===== config.mk =====
export PLATFORM = ihp-sg13g2
export DESIGN_NAME = sync_fifo_level_buffer
export DESIGN_NICKNAME = d
export VERILOG_FILES = /design/src/rtl/sync_fifo_level_buffer.sv
export SDC_FILE = /design/constraint.sdc
export NUM_CORES = 1
export LEC_CHECK = 0
export BUFFER_PORTS_ARGS = -buffer_cell sg13g2_buf_2
export CAP_MARGIN = 20
export CORE_MARGIN = 18
export CORE_UTILIZATION = 51
export DETAILED_ROUTE_END_ITERATION = 6
export PLACE_DENSITY = 0.7
export SLEW_MARGIN = 15
export SYNTH_ARGS = -nofsm -noshare
export SYNTH_HDL_FRONTEND = slang
export SYNTH_SLANG_ARGS = --single-unit

===== constraint.sdc =====
create_clock -name clk_i -period 3.45 [get_ports clk_i]
set_input_delay 1.035 -clock clk_i [delete_from_list [all_inputs] [get_ports clk_i]]
set_output_delay 1.035 -clock clk_i [all_outputs]
set_load 0.005 [all_outputs]

===== src/rtl/sync_fifo_level_buffer.sv =====
`default_nettype none
// ============================================================================
//  Module      : sync_fifo_level_buffer
//  Description : Single-clock FIFO with registered occupancy, programmable
//                almost-full / almost-empty levels, synchronous flush,
//                sticky overflow / underflow flags and selectable
//                first-word-fall-through or registered read data.
//  Revision    : 1.0 - initial release
// ============================================================================
module sync_fifo_level_buffer #(
   parameter int DATA_WIDTH = 32,
   parameter int FIFO_DEPTH = 32,
   parameter int FWFT       = 1,
   parameter int AF_LEVEL   = FIFO_DEPTH - 2,
   parameter int AE_LEVEL   = 2
) (
   input  logic                            clk_i,
   input  logic                            rst_n_i,
   input  logic                            write_i,
   input  logic [DATA_WIDTH-1:0]           wr_data_i,
   input  logic                            read_i,
   input  logic                            flush_i,
   input  logic                            clear_err_i,
   output logic [DATA_WIDTH-1:0]           rd_data_o,
   output logic                            full_o,
   output logic                            empty_o,
   output logic                            almost_full_o,
   output logic                            almost_empty_o,
   output logic [$clog2(FIFO_DEPTH+1)-1:0] count_o,
   output logic                            overflow_o,
   output logic                            underflow_o
);

   // Pointer width guarded so an illegal depth still elaborates far enough
   // to reach the parameter checks below.
   localparam int C_PTR_W = (FIFO_DEPTH > 1) ? $clog2(FIFO_DEPTH) : 1;
   localparam int C_CNT_W = $clog2(FIFO_DEPTH + 1);

   localparam logic [C_PTR_W-1:0] C_LAST_PTR = C_PTR_W'(FIFO_DEPTH - 1);
   localparam logic [C_PTR_W-1:0] C_PTR_ONE  = C_PTR_W'(1);
   localparam logic [C_CNT_W-1:0] C_CNT_ONE  = C_CNT_W'(1);
   localparam logic [C_CNT_W-1:0] C_DEPTH    = C_CNT_W'(FIFO_DEPTH);
   localparam logic [C_CNT_W-1:0] C_AF       = C_CNT_W'(AF_LEVEL);
   localparam logic [C_CNT_W-1:0] C_AE       = C_CNT_W'(AE_LEVEL);

   // ------------------------------------------------------------------
   // Elaboration-time parameter legality
   // ------------------------------------------------------------------
   if (FIFO_DEPTH < 2) begin : g_bad_depth
      $error("sync_fifo_level_buffer: FIFO_DEPTH must be >= 2");
   end
   if ((AF_LEVEL < 1) || (AF_LEVEL > FIFO_DEPTH)) begin : g_bad_af
      $error("sync_fifo_level_buffer: AF_LEVEL must be in 1..FIFO_DEPTH");
   end
   if ((AE_LEVEL < 0) || (AE_LEVEL > FIFO_DEPTH - 1)) begin : g_bad_ae
      $error("sync_fifo_level_buffer: AE_LEVEL must be in 0..FIFO_DEPTH-1");
   end
   if ((FWFT != 0) && (FWFT != 1)) begin : g_bad_fwft
      $error("sync_fifo_level_buffer: FWFT must be 0 or 1");
   end

   // ------------------------------------------------------------------
   // State
   // ------------------------------------------------------------------
   logic [DATA_WIDTH-1:0] r_mem [FIFO_DEPTH];
   logic [C_PTR_W-1:0]    r_wr_ptr;
   logic [C_PTR_W-1:0]    r_rd_ptr;
   logic [C_CNT_W-1:0]    r_count;
   logic                  r_full;
   logic                  r_empty;
   logic                  r_almost_full;
   logic                  r_almost_empty;
   logic                  r_overflow;
   logic                  r_underflow;

   logic                  w_wr_acc;
   logic                  w_rd_acc;
   logic [C_CNT_W-1:0]    w_count_nxt;

   // Flush masks both requests; full/empty gate acceptance from their
   // registered values so a full FIFO drops a write even alongside a read.
   assign w_wr_acc = write_i & ~r_full  & ~flush_i;
   assign w_rd_acc = read_i  & ~r_empty & ~flush_i;

   // Next occupancy: flush empties, otherwise +write -read.
   always_comb begin
      w_count_nxt = r_count;
      if (flush_i) begin
         w_count_nxt = '0;
      end else if (w_wr_acc && !w_rd_acc) begin
         w_count_nxt = r_count + C_CNT_ONE;
      end else if (!w_wr_acc && w_rd_acc) begin
         w_count_nxt = r_count - C_CNT_ONE;
      end
   end

   // Storage array: plain flops, contents deliberately not reset.
   always_ff @(posedge clk_i) begin
      if (w_wr_acc) begin
         r_mem[r_wr_ptr] <= wr_data_i;
      end
   end

   // Read/write pointers with explicit wrap at FIFO_DEPTH-1 (any depth).
   always_ff @(posedge clk_i or negedge rst_n_i) begin
      if (!rst_n_i) begin
         r_wr_ptr <= '0;
         r_rd_ptr <= '0;
      end else if (flush_i) begin
         r_wr_ptr <= '0;
         r_rd_ptr <= '0;
      end else begin
         if (w_wr_acc) begin
            r_wr_ptr <= (r_wr_ptr == C_LAST_PTR) ? '0 : r_wr_ptr + C_PTR_ONE;
         end
         if (w_rd_acc) begin
            r_rd_ptr <= (r_rd_ptr == C_LAST_PTR) ? '0 : r_rd_ptr + C_PTR_ONE;
         end
      end
   end

   // Occupancy and all level flags registered together from next count.
   always_ff @(posedge clk_i or negedge rst_n_i) begin
      if (!rst_n_i) begin
         r_count        <= '0;
         r_full         <= 1'b0;
         r_empty        <= 1'b1;
         r_almost_full  <= 1'b0;
         r_almost_empty <= 1'b1;
      end else begin
         r_count        <= w_count_nxt;
         r_full         <= (w_count_nxt == C_DEPTH);
         r_empty        <= (w_count_nxt == '0);
         r_almost_full  <= (w_count_nxt >= C_AF);
         r_almost_empty <= (w_count_nxt <= C_AE);
      end
   end

   // Sticky error flags; a new error wins over a simultaneous clear.
   always_ff @(posedge clk_i or negedge rst_n_i) begin
      if (!rst_n_i) begin
         r_overflow  <= 1'b0;
         r_underflow <= 1'b0;
      end else begin
         if (write_i && r_full) begin
            r_overflow <= 1'b1;
         end else if (clear_err_i) begin
            r_overflow <= 1'b0;
         end
         if (read_i && r_empty) begin
            r_underflow <= 1'b1;
         end else if (clear_err_i) begin
            r_underflow <= 1'b0;
         end
      end
   end

   // ------------------------------------------------------------------
   // Read data path
   // ------------------------------------------------------------------
   if (FWFT != 0) begin : g_fwft
      // Head word visible combinationally while the FIFO is non-empty.
      assign rd_data_o = r_mem[r_rd_ptr];
   end else begin : g_reg_read
      logic [DATA_WIDTH-1:0] r_rd_data;

      // Capture the head on an accepted read; hold otherwise.
      always_ff @(posedge clk_i or negedge rst_n_i) begin
         if (!rst_n_i) begin
            r_rd_data <= '0;
         end else if (w_rd_acc) begin
            r_rd_data <= r_mem[r_rd_ptr];
         end
      end

      assign rd_data_o = r_rd_data;
   end

   assign count_o        = r_count;
   assign full_o         = r_full;
   assign empty_o        = r_empty;
   assign almost_full_o  = r_almost_full;
   assign almost_empty_o = r_almost_empty;
   assign overflow_o     = r_overflow;
   assign underflow_o    = r_underflow;

endmodule
`default_nettype wire


==> summary.md, run 1 <==
| Metric | Value |
|---|---|
| FMAX | `308.8 MHz` |
| Share of post-route cells with drive strength above 1 | `8.891%` |
| WP data arrival | `2200 ps` |
| Area contributors post-synth | `dfrbpq_1 57%, mux2_1 22%, mux4_1 8.8%` |
| DIE HEIGHT | `455.8 microns` |
| PD cells | `320.3 nW/um^2` |
| Syn Std Cell Area | `89900 sq um` |
| CTS Buf Count | `180` |
| FF-to-FF End | `r_mem[7][4]` |
| DP Wirelength | `129.1 mm` |
| Final Cycle Share | `93.87%` |
| GR Overflow Total | `0` |
| Final Critical Period | `3239 ps` |
| Initial antenna violation count | `0` |
| Clk sinks | `1046` |
| GR Util All Layers | `10.80%` |
| Port Buffers | `81` |
| Internal power | `0.02793 W` |
| Clock root buffer | `buf_16` |
| R2r startpoint | `full_o` |
| Core Area | `174400 sq um` |
| Most frequent cells in the layout | `1076 x mux2_1, 1045 x dfrbpq_1, 1024 x tiehi` |
| Post-cts sizing count | `0` |
| Via density | `6.135` |
| Clock transition at path regs | `20 ps` |
| Max FO, Critical Path | `8` |
| Logic pwr share | `12.7%` |
| CTS tree | `done` |
| Sw Share | `17.20%` |
| WS Path Type | `reg -> out` |
| Post-CTS Hold Buffers | `0` |
| Worst EP required | `2410 ps` |
| Cells after DPL | `4551` |
| Primary FF master, synth | `dfrbpq_1` |
| Maximum root-to-sink buffer count | `4` |
| Fillcell total | `8081` |
| Synth unique cells | `37` |
| Routed length per placed instance | `37.24 microns` |
| H-tree levels | `5` |
| Tapcell count | `0` |
| Final setup viols | `0` |
| Clock power frac | `34.1%` |
| Post-synth top area share | `57.00%` |
| VDD IR max | `0.006472 V` |
| Worst Hold Class | `reg -> reg` |
| Pin count of the biggest net entering global routing | `17` |
| Relative slew slack | `65.05%` |
| P_sw | `0.005803 W` |
| Critical path startpoint category | `register` |
| Ports | `82` |
| R2R setup slack | `1390 ps` |
| Via count | `29050` |
| Post-CTS Setup Inserts | `0` |
| Fin util | `60.39%` |
| Clk_skew | `15.65 ps` |
| Gp weighted congestion | `0.4668` |
| Post-Syn Instances | `3351` |
| Yosys reg bits | `1046` |
| Worst-Skew Late Latency | `410 ps` |
| Final nets | `4771` |
| Worst-margin pin slew | `876.3 ps` |
| Power, Total | `0.03374 W` |
| Min-delay src | `overflow_o` |
| Part of the power in registers | `53.2%` |
| Final Max Tran Viols | `0` |
| Seq/Total Area, Yosys | `57.00%` |
| Starting Density | `51.54%` |
| Die Width | `455.8 microns` |
| Yosys synthesis warning count | `1` |
| Vias in the first global route | `31630` |
| DRC | `0` |
| Syn avg cell area | `26.83 sq um` |
| Ant diodes | `0` |
| Hold Path Depth | `2` |
| First-pass GRT wire length | `256.2 mm` |
| Min Hold Slack | `305.4 ps` |
| Worst R2R Path Depth | `7` |
| Max-fanout violation count | `1` |
| Status | `finished, violations left` |
| Hold Violations, Final | `0` |
| Final WL | `176.3 mm` |
| Post-route ant nets | `0` |
| Worst hold endpoint | `overflow_o` |
| Area leader, netlist | `dfrbpq_1` |
| DR pass1 iterations | `5` |
| Drt first-iter violations | `1434` |
| Row Count | `110` |
| Violated checks | `fanout limit` |
| Die Area | `207800 sq um` |
| Post-route insts no fill | `4735` |
| Leak pwr | `5071 nW` |
| Max-Cap Viols | `0` |
| Crit end category | `output pin` |
| Most common cell after layout, fill and taps aside | `mux2_1` |
| Layout area overhead | `17.17%` |
==> sequential cells by signal, indices dropped and copies added, names as in the netlist <==
signal / count
r_mem: 1024
count_o: 6
r_rd_ptr: 5
r_wr_ptr: 5
almost_empty_o: 1
almost_full_o: 1
empty_o: 1
full_o: 1
overflow_o: 1
underflow_o: 1
==> logic make-up (layout without fill, tap and decap cells) <==
kind of cell | after synthesis | in the layout | synth area share, %
buffers and inverters | 419 | 780 | 5.946
xor gates and xnor gates | 18 | 18 | 0.2906
other | 1 | 1024 | 0.008073
muxes | 1284 | 1284 | 30.53
and+or+nand+nor | 300 | 300 | 2.870
AOI/OAI and AO/OA | 283 | 283 | 3.349
DFF | 1046 | 1046 | 57.00
==> critical path: stages, from the launching register on <==
cell and delay [ps]:
dfrbpq_2 260, buf_2 200, buf_1 310, buf_1 280, mux4_1 330, a22oi_1 110
o21ai_1 70, nand2b_1 130, buf_2 110
==> area by class of cell <==
class | count | area, sq um | share of cell area, %
clock buffer | 183 | 8301 | 7.880
multi-input combinational | 1885 | 33320 | 31.63
tie | 1024 | 7432 | 7.055
sequential | 1046 | 51240 | 48.65
timing repair buffer | 577 | 4922 | 4.673
clock inverter | 1 | 7.258 | 0.006890
inverter | 19 | 112.5 | 0.1068
==> worst max-delay path by stage <==
stage / from / end / slack [ps]
floorplan: r_rd_ptr[0] / rd_data_o[11] / 1250
global placement: write_i / r_mem[3][18] / 430
detailed placement: write_i / r_mem[3][15] / 380
CTS: r_rd_ptr[2] / rd_data_o[24] / 8
global route: r_rd_ptr[1] / rd_data_o[15] / -0.1
finish: r_rd_ptr[0] / rd_data_o[27] / 210
==> power by group through the flow <==
stage | clock network, W | registers, W | logic, W
finish | 0.0115 | 0.0179 | 0.00428
global route | 0.0120 | 0.0180 | 0.00459
CTS | 0.0115 | 0.0179 | 0.00429
detailed placement | 0 | 0.0181 | 0.00426
global placement | 0 | 0.0181 | 0.00424
floorplan | 0 | 0.0179 | 0.00342
==> stage by stage <==
| step | setup TNS (ps) | worst slack, ps | area [sq um] |
|---|---|---|---|
| floorplan | 0 | 1246 | 97320 |
| global placement | 0 | 427.5 | 96990 |
| detailed placement | 0 | 376.9 | 96990 |
| CTS | 0 | 7.722 | 105300 |
| global route | -0.1130 | -0.1130 | 105300 |
| finish | 0 | 211.4 | 105300 |
==> routing by layer <==
| layer | track usage [%] | vias to the layer above | wire length (microns) |
|---|---|---|---|
| Metal5 | 0.02592 | - | 187 |
| Metal1 | - | 14990 | - |
| Metal2 | 24.53 | 13690 | 88710 |
| Metal4 | 0.07385 | 12 | 2316 |
| Metal3 | 19.05 | 355 | 85100 |
==> cells in the mapped netlist, types with 3 or more instances <==
cell / n
a21o_1: 9
a21oi_1: 33
a221oi_1: 61
a22oi_1: 44
and2_1: 15
buf_1: 156
buf_16: 6
buf_2: 68
buf_4: 88
buf_8: 82
dfrbpq_1: 1046
inv_1: 16
mux2_1: 1076
mux4_1: 208
nand2_1: 58
nand2b_1: 89
nand3_1: 19
nand3b_1: 3
nand4_1: 3
nor2_1: 59
nor2b_1: 17
nor3_1: 19
o21ai_1: 136
or2_1: 7
xnor2_1: 14
xor2_1: 4
(Power assumes the default switching activity.)
==> inputs of run 2 (changes only) <==
--- a/config.mk
+++ b/config.mk
@@ -10,7 +10,7 @@
 export CORE_MARGIN = 18
 export CORE_UTILIZATION = 51
 export DETAILED_ROUTE_END_ITERATION = 6
-export PLACE_DENSITY = 0.7
+export PLACE_DENSITY = 0.73
 export SLEW_MARGIN = 15
 export SYNTH_ARGS = -nofsm -noshare
 export SYNTH_HDL_FRONTEND = slang
==> constraint.sdc (replaced) <==
create_clock -name clk_i -period 2.8 [get_ports clk_i]
set_input_delay 0.84 -clock clk_i [delete_from_list [all_inputs] [get_ports clk_i]]
set_output_delay 0.84 -clock clk_i [all_outputs]
set_load 0.005 [all_outputs]
==> summary.md, run 2 (same netlist as run 1, synthesis figures left out) <==
| Metric | Value |
|---|---|
| Status | `finished, violations left (unchanged)` |
| Violated checks | `fanout limit (unchanged)` |
| Initial antenna violation count | `0 (unchanged)` |
| Worst EP required | `1960 ps (was 2410 ps)` |
| Die Width | `455.8 microns (unchanged)` |
| PD cells | `392.4 nW/um^2 (was 320.3 nW/um^2)` |
| R2r startpoint | `full_o (unchanged)` |
| Leak pwr | `5007 nW (was 5071 nW)` |
| Final Max Tran Viols | `0 (unchanged)` |
| Drt first-iter violations | `1603 (was 1434)` |
| DP Wirelength | `131.4 mm (was 129.1 mm)` |
| DIE HEIGHT | `455.8 microns (unchanged)` |
| Max reg flops | `1024 (unchanged)` |
| Most common cell after layout, fill and taps aside | `mux2_1 (unchanged)` |
| RSZ-0062 raised after global routing | `yes` |
| Ant diodes | `0 (unchanged)` |
| Max-fanout violation count | `1 (unchanged)` |
| Layout area overhead | `19.41% (was 17.17%)` |
| Post-route ant nets | `0 (unchanged)` |
| Via count | `29740 (was 29050)` |
| Final Critical Period | `2689 ps` |
| Crit end category | `output pin (unchanged)` |
| First-pass GRT wire length | `260.0 mm (was 256.2 mm)` |
| Clk_skew | `9.356 ps (was 15.65 ps)` |
| WS Path Type | `reg -> out (unchanged)` |
| Min Hold Slack | `307.6 ps (was 305.4 ps)` |
| Final nets | `4844 (was 4771)` |
| DR pass1 iterations | `5 (unchanged)` |
| Max FO, Critical Path | `7 (was 8)` |
| Die Area | `207800 sq um (unchanged)` |
| VDD IR max | `0.007510 V (was 0.006472 V)` |
| WP data arrival | `1850 ps (was 2200 ps)` |
| Fillcell total | `7948 (was 8081)` |
| Clk sinks | `1046 (unchanged)` |
| Routed length per placed instance | `37.40 microns (was 37.24 microns)` |
| Final setup viols | `0 (unchanged)` |
| FMAX | `371.9 MHz` |
| Placed Instance Area | `97540 sq um (was 96990 sq um)` |
| GR Overflow Total | `0 (unchanged)` |
| Tapcell count | `0 (unchanged)` |
| Worst-margin pin slew | `657.1 ps (was 876.3 ps)` |
| Post-CTS Hold Buffers | `0 (unchanged)` |
| Final Cycle Share | `96.03%` |
| Max-Cap Viols | `0 (unchanged)` |
| GR Util All Layers | `10.94% (was 10.80%)` |
| H-tree levels | `5 (unchanged)` |
| Metal2 Use GR | `25.14% (was 24.53%)` |
| Pin count of the biggest net entering global routing | `17 (unchanged)` |
| Ports | `82 (unchanged)` |
| Starting Density | `51.54% (unchanged)` |
| Final WL | `179.8 mm (was 176.3 mm)` |
| CTS tree | `done (unchanged)` |
| Row Count | `110 (unchanged)` |
| Share of post-route cells with drive strength above 1 | `12.02% (was 8.891%)` |
| Largest Register | `r_mem (unchanged)` |
| DRC | `0 (unchanged)` |
| R2R setup slack | `920 ps (was 1390 ps)` |
| Power, Total | `0.04212 W (was 0.03374 W)` |
| Port Buffers | `81 (unchanged)` |
| Relative slew slack | `73.80% (was 65.05%)` |
| Critical path startpoint category | `register (unchanged)` |
| Worst Hold Class | `reg -> reg (unchanged)` |
| Clock root buffer | `buf_16 (unchanged)` |
| CTS Buf Count | `180 (unchanged)` |
| Maximum root-to-sink buffer count | `4 (unchanged)` |
| Worst R2R Path Depth | `7 (unchanged)` |
| Clock transition at path regs | `20 ps (about the same)` |
| Hold Violations, Final | `0 (unchanged)` |
| Gp weighted congestion | `0.4683 (was 0.4668)` |
| Metal4 usage | `0.02994% (was 0.07385%)` |
| Most frequent cells in the layout | `1076 x mux2_1, 1041 x dfrbpq_1, 1024 x tiehi (was 1076 x mux2_1, 1045 x dfrbpq_1, 1024 x tiehi)` |
| Min-delay src | `overflow_o (unchanged)` |
| FF-to-FF End | `r_mem[23][2] (was r_mem[7][4])` |
| Hold Path Depth | `2 (unchanged)` |
| Worst-Skew Late Latency | `410 ps (about the same)` |
| Final instance area | `107300 sq um (was 105300 sq um)` |
| GR Layer Usage Metal3 | `19.12% (was 19.05%)` |
| Worst hold endpoint | `overflow_o (unchanged)` |
| Via density | `6.186 (was 6.135)` |
| Busiest grt layer | `Metal2 (unchanged)` |
| Core Area | `174400 sq um (unchanged)` |
| Vias in the first global route | `32030 (was 31630)` |
## run 2: cell count changes in the layout (fill, tap and decap cells not counted), sizes merged
cell  delta
buf     +73
## run 2: stage by stage
step,std cells,utilization [%],setup WS [ps],setup TNS [ps]
after floorplan,4374,-,791.1,0
after global placement,4582,55.92,125.9,0
after detailed placement,4582,55.92,194.1,0
after CTS,4771,60.94,-19.50,-23.03
after global routing,4808,61.54,-80.90,-579.7
final,4808,61.54,111.2,0
## run 2: worst max path at each step
stage                startpoint            end  depth (start not counted)
floorplan           r_rd_ptr[0]  rd_data_o[11]                          7
global placement    r_rd_ptr[0]  rd_data_o[28]                          8
detailed placement  r_rd_ptr[0]  rd_data_o[28]                          8
CTS                 r_rd_ptr[0]   rd_data_o[0]                          8
global route        r_rd_ptr[0]  rd_data_o[25]                         12
finish              r_rd_ptr[0]  rd_data_o[31]                         11
## run 2: metal layers
metal | routed length [microns] | up-vias
Metal4 | 2909 | 4
Metal3 | 85620 | 400
Metal2 | 91260 | 14200
Metal1 | - | 15140
Metal5 | 47 | -
## run 2: power breakdown
group / internal, W / switching, W / total (W)
logic: 0.00361 / 0.00219 / 0.00580
registers: 0.0217 / 0.000402 / 0.0221
clock network: 0.00951 / 0.00469 / 0.0142
## run 2: area by class of cell
cell class | count | area (sq um) | share of cell area, %
Sequential cell | 1046 | 51250 | 47.74
Multi-Input combinational cell | 1885 | 33410 | 31.12
Clock buffer | 183 | 8301 | 7.733
Tie cell | 1024 | 7432 | 6.923
Timing Repair Buffer | 650 | 6835 | 6.367
Inverter | 19 | 114.3 | 0.1065
Clock inverter | 1 | 7.258 | 0.006761
## run 2: worst max-delay path: stages, from the launching register on
cell and delay (ps):
dfrbpq_2 210, buf_2 100, buf_8 90, buf_8 80, buf_16 70, nand2b_1 40
o21ai_1 70, a221oi_1 220, a221oi_1 140, a221oi_1 180, buf_2 140, buf_2 90
## run 2: what timing repair did
action	CTS	global route
gates cloned	0	0
endpoints found under the hold margin	0	0
gates resized for setup	100	113
setup buffers	5	40
endpoints found under the setup margin	32	32
pin swaps	16	41
==> inputs of run 3 (changes only) <==
--- a/config.mk
+++ b/config.mk
@@ -6,11 +6,12 @@
 export NUM_CORES = 1
 export LEC_CHECK = 0
 export BUFFER_PORTS_ARGS = -buffer_cell sg13g2_buf_2
-export CAP_MARGIN = 20
+export CAP_MARGIN = 10
 export CORE_MARGIN = 18
-export CORE_UTILIZATION = 51
+export CORE_UTILIZATION = 50
 export DETAILED_ROUTE_END_ITERATION = 6
-export PLACE_DENSITY = 0.73
+export PLACE_DENSITY = 0.71
+export RECOVER_POWER = 100
 export SLEW_MARGIN = 15
 export SYNTH_ARGS = -nofsm -noshare
 export SYNTH_HDL_FRONTEND = slang
==> summary.md, run 3 (same netlist as run 1, synthesis figures left out) <==
| Metric | Value |
|---|---|
| Final WL | `179.1 mm (was 179.8 mm)` |
| Ports | `82 (unchanged)` |
| Pin count of the biggest net entering global routing | `17 (unchanged)` |
| Max FO, Critical Path | `6 (was 7)` |
| Cells after DPL | `4583 (was 4582)` |
| H-tree levels | `5 (unchanged)` |
| Violated checks | `fanout limit (unchanged)` |
| VDD IR max | `0.01249 V (was 0.007510 V)` |
| Most frequent cells in the layout | `1076 x mux2_1, 1041 x dfrbpq_1, 1024 x tiehi (unchanged)` |
| Via count | `29650 (was 29740)` |
| Most common cell after layout, fill and taps aside | `mux2_1 (unchanged)` |
| Relative slew slack | `77.92% (was 73.80%)` |
| Worst EP required | `1960 ps (about the same)` |
| Clock transition at path regs | `30 ps (was 20 ps)` |
| Hold Violations, Final | `0 (unchanged)` |
| Critical path startpoint category | `register (unchanged)` |
| Layout area overhead | `18.81% (was 19.41%)` |
| DR pass1 iterations | `4 (was 5)` |
| Final nets | `4827 (was 4844)` |
| Final Critical Period | `2703 ps (was 2689 ps)` |
| Power, Total | `0.04211 W (was 0.04212 W)` |
| Clk sinks | `1046 (unchanged)` |
| Setup WS pre-CTS | `11.94 ps (was 194.1 ps)` |
| Share of post-route cells with drive strength above 1 | `9.121% (was 12.02%)` |
| Vias in the first global route | `31730 (was 32030)` |
| PD cells | `394.3 nW/um^2 (was 392.4 nW/um^2)` |
| Post-CTS Hold Buffers | `0 (unchanged)` |
| Initial antenna violation count | `0 (unchanged)` |
| DIE HEIGHT | `460.0 microns (was 455.8 microns)` |
| Final instance area | `106800 sq um (was 107300 sq um)` |
| Worst Hold Class | `reg -> reg (unchanged)` |
| Post-route ant nets | `0 (unchanged)` |
| Leak pwr | `5229 nW (was 5007 nW)` |
| Final Cycle Share | `96.52% (was 96.03%)` |
| First-pass GRT wire length | `260.4 mm (was 260.0 mm)` |
| GR Overflow Total | `0 (unchanged)` |
| Port Buffers | `81 (unchanged)` |
| Routed length per placed instance | `37.38 microns (was 37.40 microns)` |
| Setup ws final | `97.46 ps (was 111.2 ps)` |
| Tapcell count | `0 (unchanged)` |
| CTS tree | `done (unchanged)` |
| Max reg flops | `1024 (unchanged)` |
| Min Hold Slack | `301.5 ps (was 307.6 ps)` |
| Placed Instance Area | `97520 sq um (was 97540 sq um)` |
| Die Width | `460.0 microns (was 455.8 microns)` |
| Post-route insts no fill | `4791 (was 4808)` |
| Clock root buffer | `buf_16 (unchanged)` |
| Row Count | `111 (was 110)` |
| Ant diodes | `0 (unchanged)` |
| Gp weighted congestion | `0.4655 (was 0.4683)` |
| WP data arrival | `1860 ps (was 1850 ps)` |
| Clk_skew | `11.83 ps (was 9.356 ps)` |
| DP Wirelength | `129.2 mm (was 131.4 mm)` |
| Largest Register | `r_mem (unchanged)` |
| WS Path Type | `reg -> out (unchanged)` |
| GR Util All Layers | `10.82% (was 10.94%)` |
| RSZ-0062 raised after global routing | `yes (unchanged)` |
| Final setup viols | `0 (unchanged)` |
| Max-fanout violation count | `1 (unchanged)` |
| Maximum root-to-sink buffer count | `4 (unchanged)` |
| Status | `finished, violations left (unchanged)` |
| Crit end category | `output pin (unchanged)` |
| Core Area | `177600 sq um (was 174400 sq um)` |
| Starting Density | `50.61% (was 51.54%)` |
| Via density | `6.189 (was 6.186)` |
| Worst-margin pin slew | `553.6 ps (was 657.1 ps)` |
| DRC | `0 (unchanged)` |
| Die Area | `211600 sq um (was 207800 sq um)` |
| Max-Cap Viols | `0 (unchanged)` |
| CTS Buf Count | `180 (unchanged)` |
| Drt first-iter violations | `1564 (was 1603)` |
| FMAX | `370.0 MHz (was 371.9 MHz)` |
| Final Max Tran Viols | `0 (unchanged)` |
| Worst-Skew Late Latency | `420 ps (was 410 ps)` |
## run 3: changes by cell type in the layout (fill, tap and decap cells not counted), moves of 2 or more
cell	change
buf_2	-108
nor3_2	-2
buf_1	+111
nand2_1	+2
nor3_1	+2
a21oi_2	-5
buf_8	-5
buf_4	-16
nand2_2	-2
a21oi_1	+5
## run 3: metal layers
layer | global-route usage [%] | routed length [microns]
Metal3 | 18.73 | 84800
Metal4 | 0.1195 | 3489
Metal2 | 24.95 | 90810
Metal5 | 0 | 4
## run 3: power breakdown
group	internal, W	total (W)	switching, W
registers	0.0217	0.0221	0.000390
clock network	0.00951	0.0142	0.00469
logic	0.00360	0.00580	0.00220
total	0.0348	0.0421	0.00728
## run 3: final timing paths
path                        startpoint       endpoint  slack [ps]  cells after the start
hold reg to reg             overflow_o     overflow_o         300                      2
max in group asynchronous      rst_n_i    r_rd_ptr[4]        1710                      2
setup reg to reg                full_o   r_mem[30][4]         620                      7
min in group asynchronous      rst_n_i    r_wr_ptr[3]         720                      1
hold / removal              overflow_o     overflow_o         300                      2
setup / recovery           r_rd_ptr[0]  rd_data_o[14]         100                     11
## run 3: timing repair
item,CTS,global route
resized for setup,75,139
endpoints found under the setup margin,32,32
pin swaps,22,44
setup buffers,4,21
## run 3: final cells by class
cell class | instances | area, sq um
Clock buffer | 183 | 8301
Clock inverter | 1 | 7.258
Fill cell | 8222 | 70830
Inverter | 19 | 117.9
Multi-Input combinational cell | 1885 | 33340
Sequential cell | 1046 | 51250
Tie cell | 1024 | 7432
Timing Repair Buffer | 633 | 6356
## run 3: critical path, stage by stage, from the launching register on
cell and delay [ps]:
dfrbpq_2 220, buf_8 110, buf_16 80, buf_16 80, buf_8 70, nand2b_1 50
o21ai_1 60, a221oi_1 220, a221oi_1 140, a221oi_1 200, buf_2 150, buf_2 90
## run 3: stage by stage
stage               util [%]  TNS (ps)
floorplan                  -         0
global placement       54.89         0
detailed placement     54.90         0
CTS                    59.78    -1.859
global route           60.13    -253.2
finish                 60.13         0
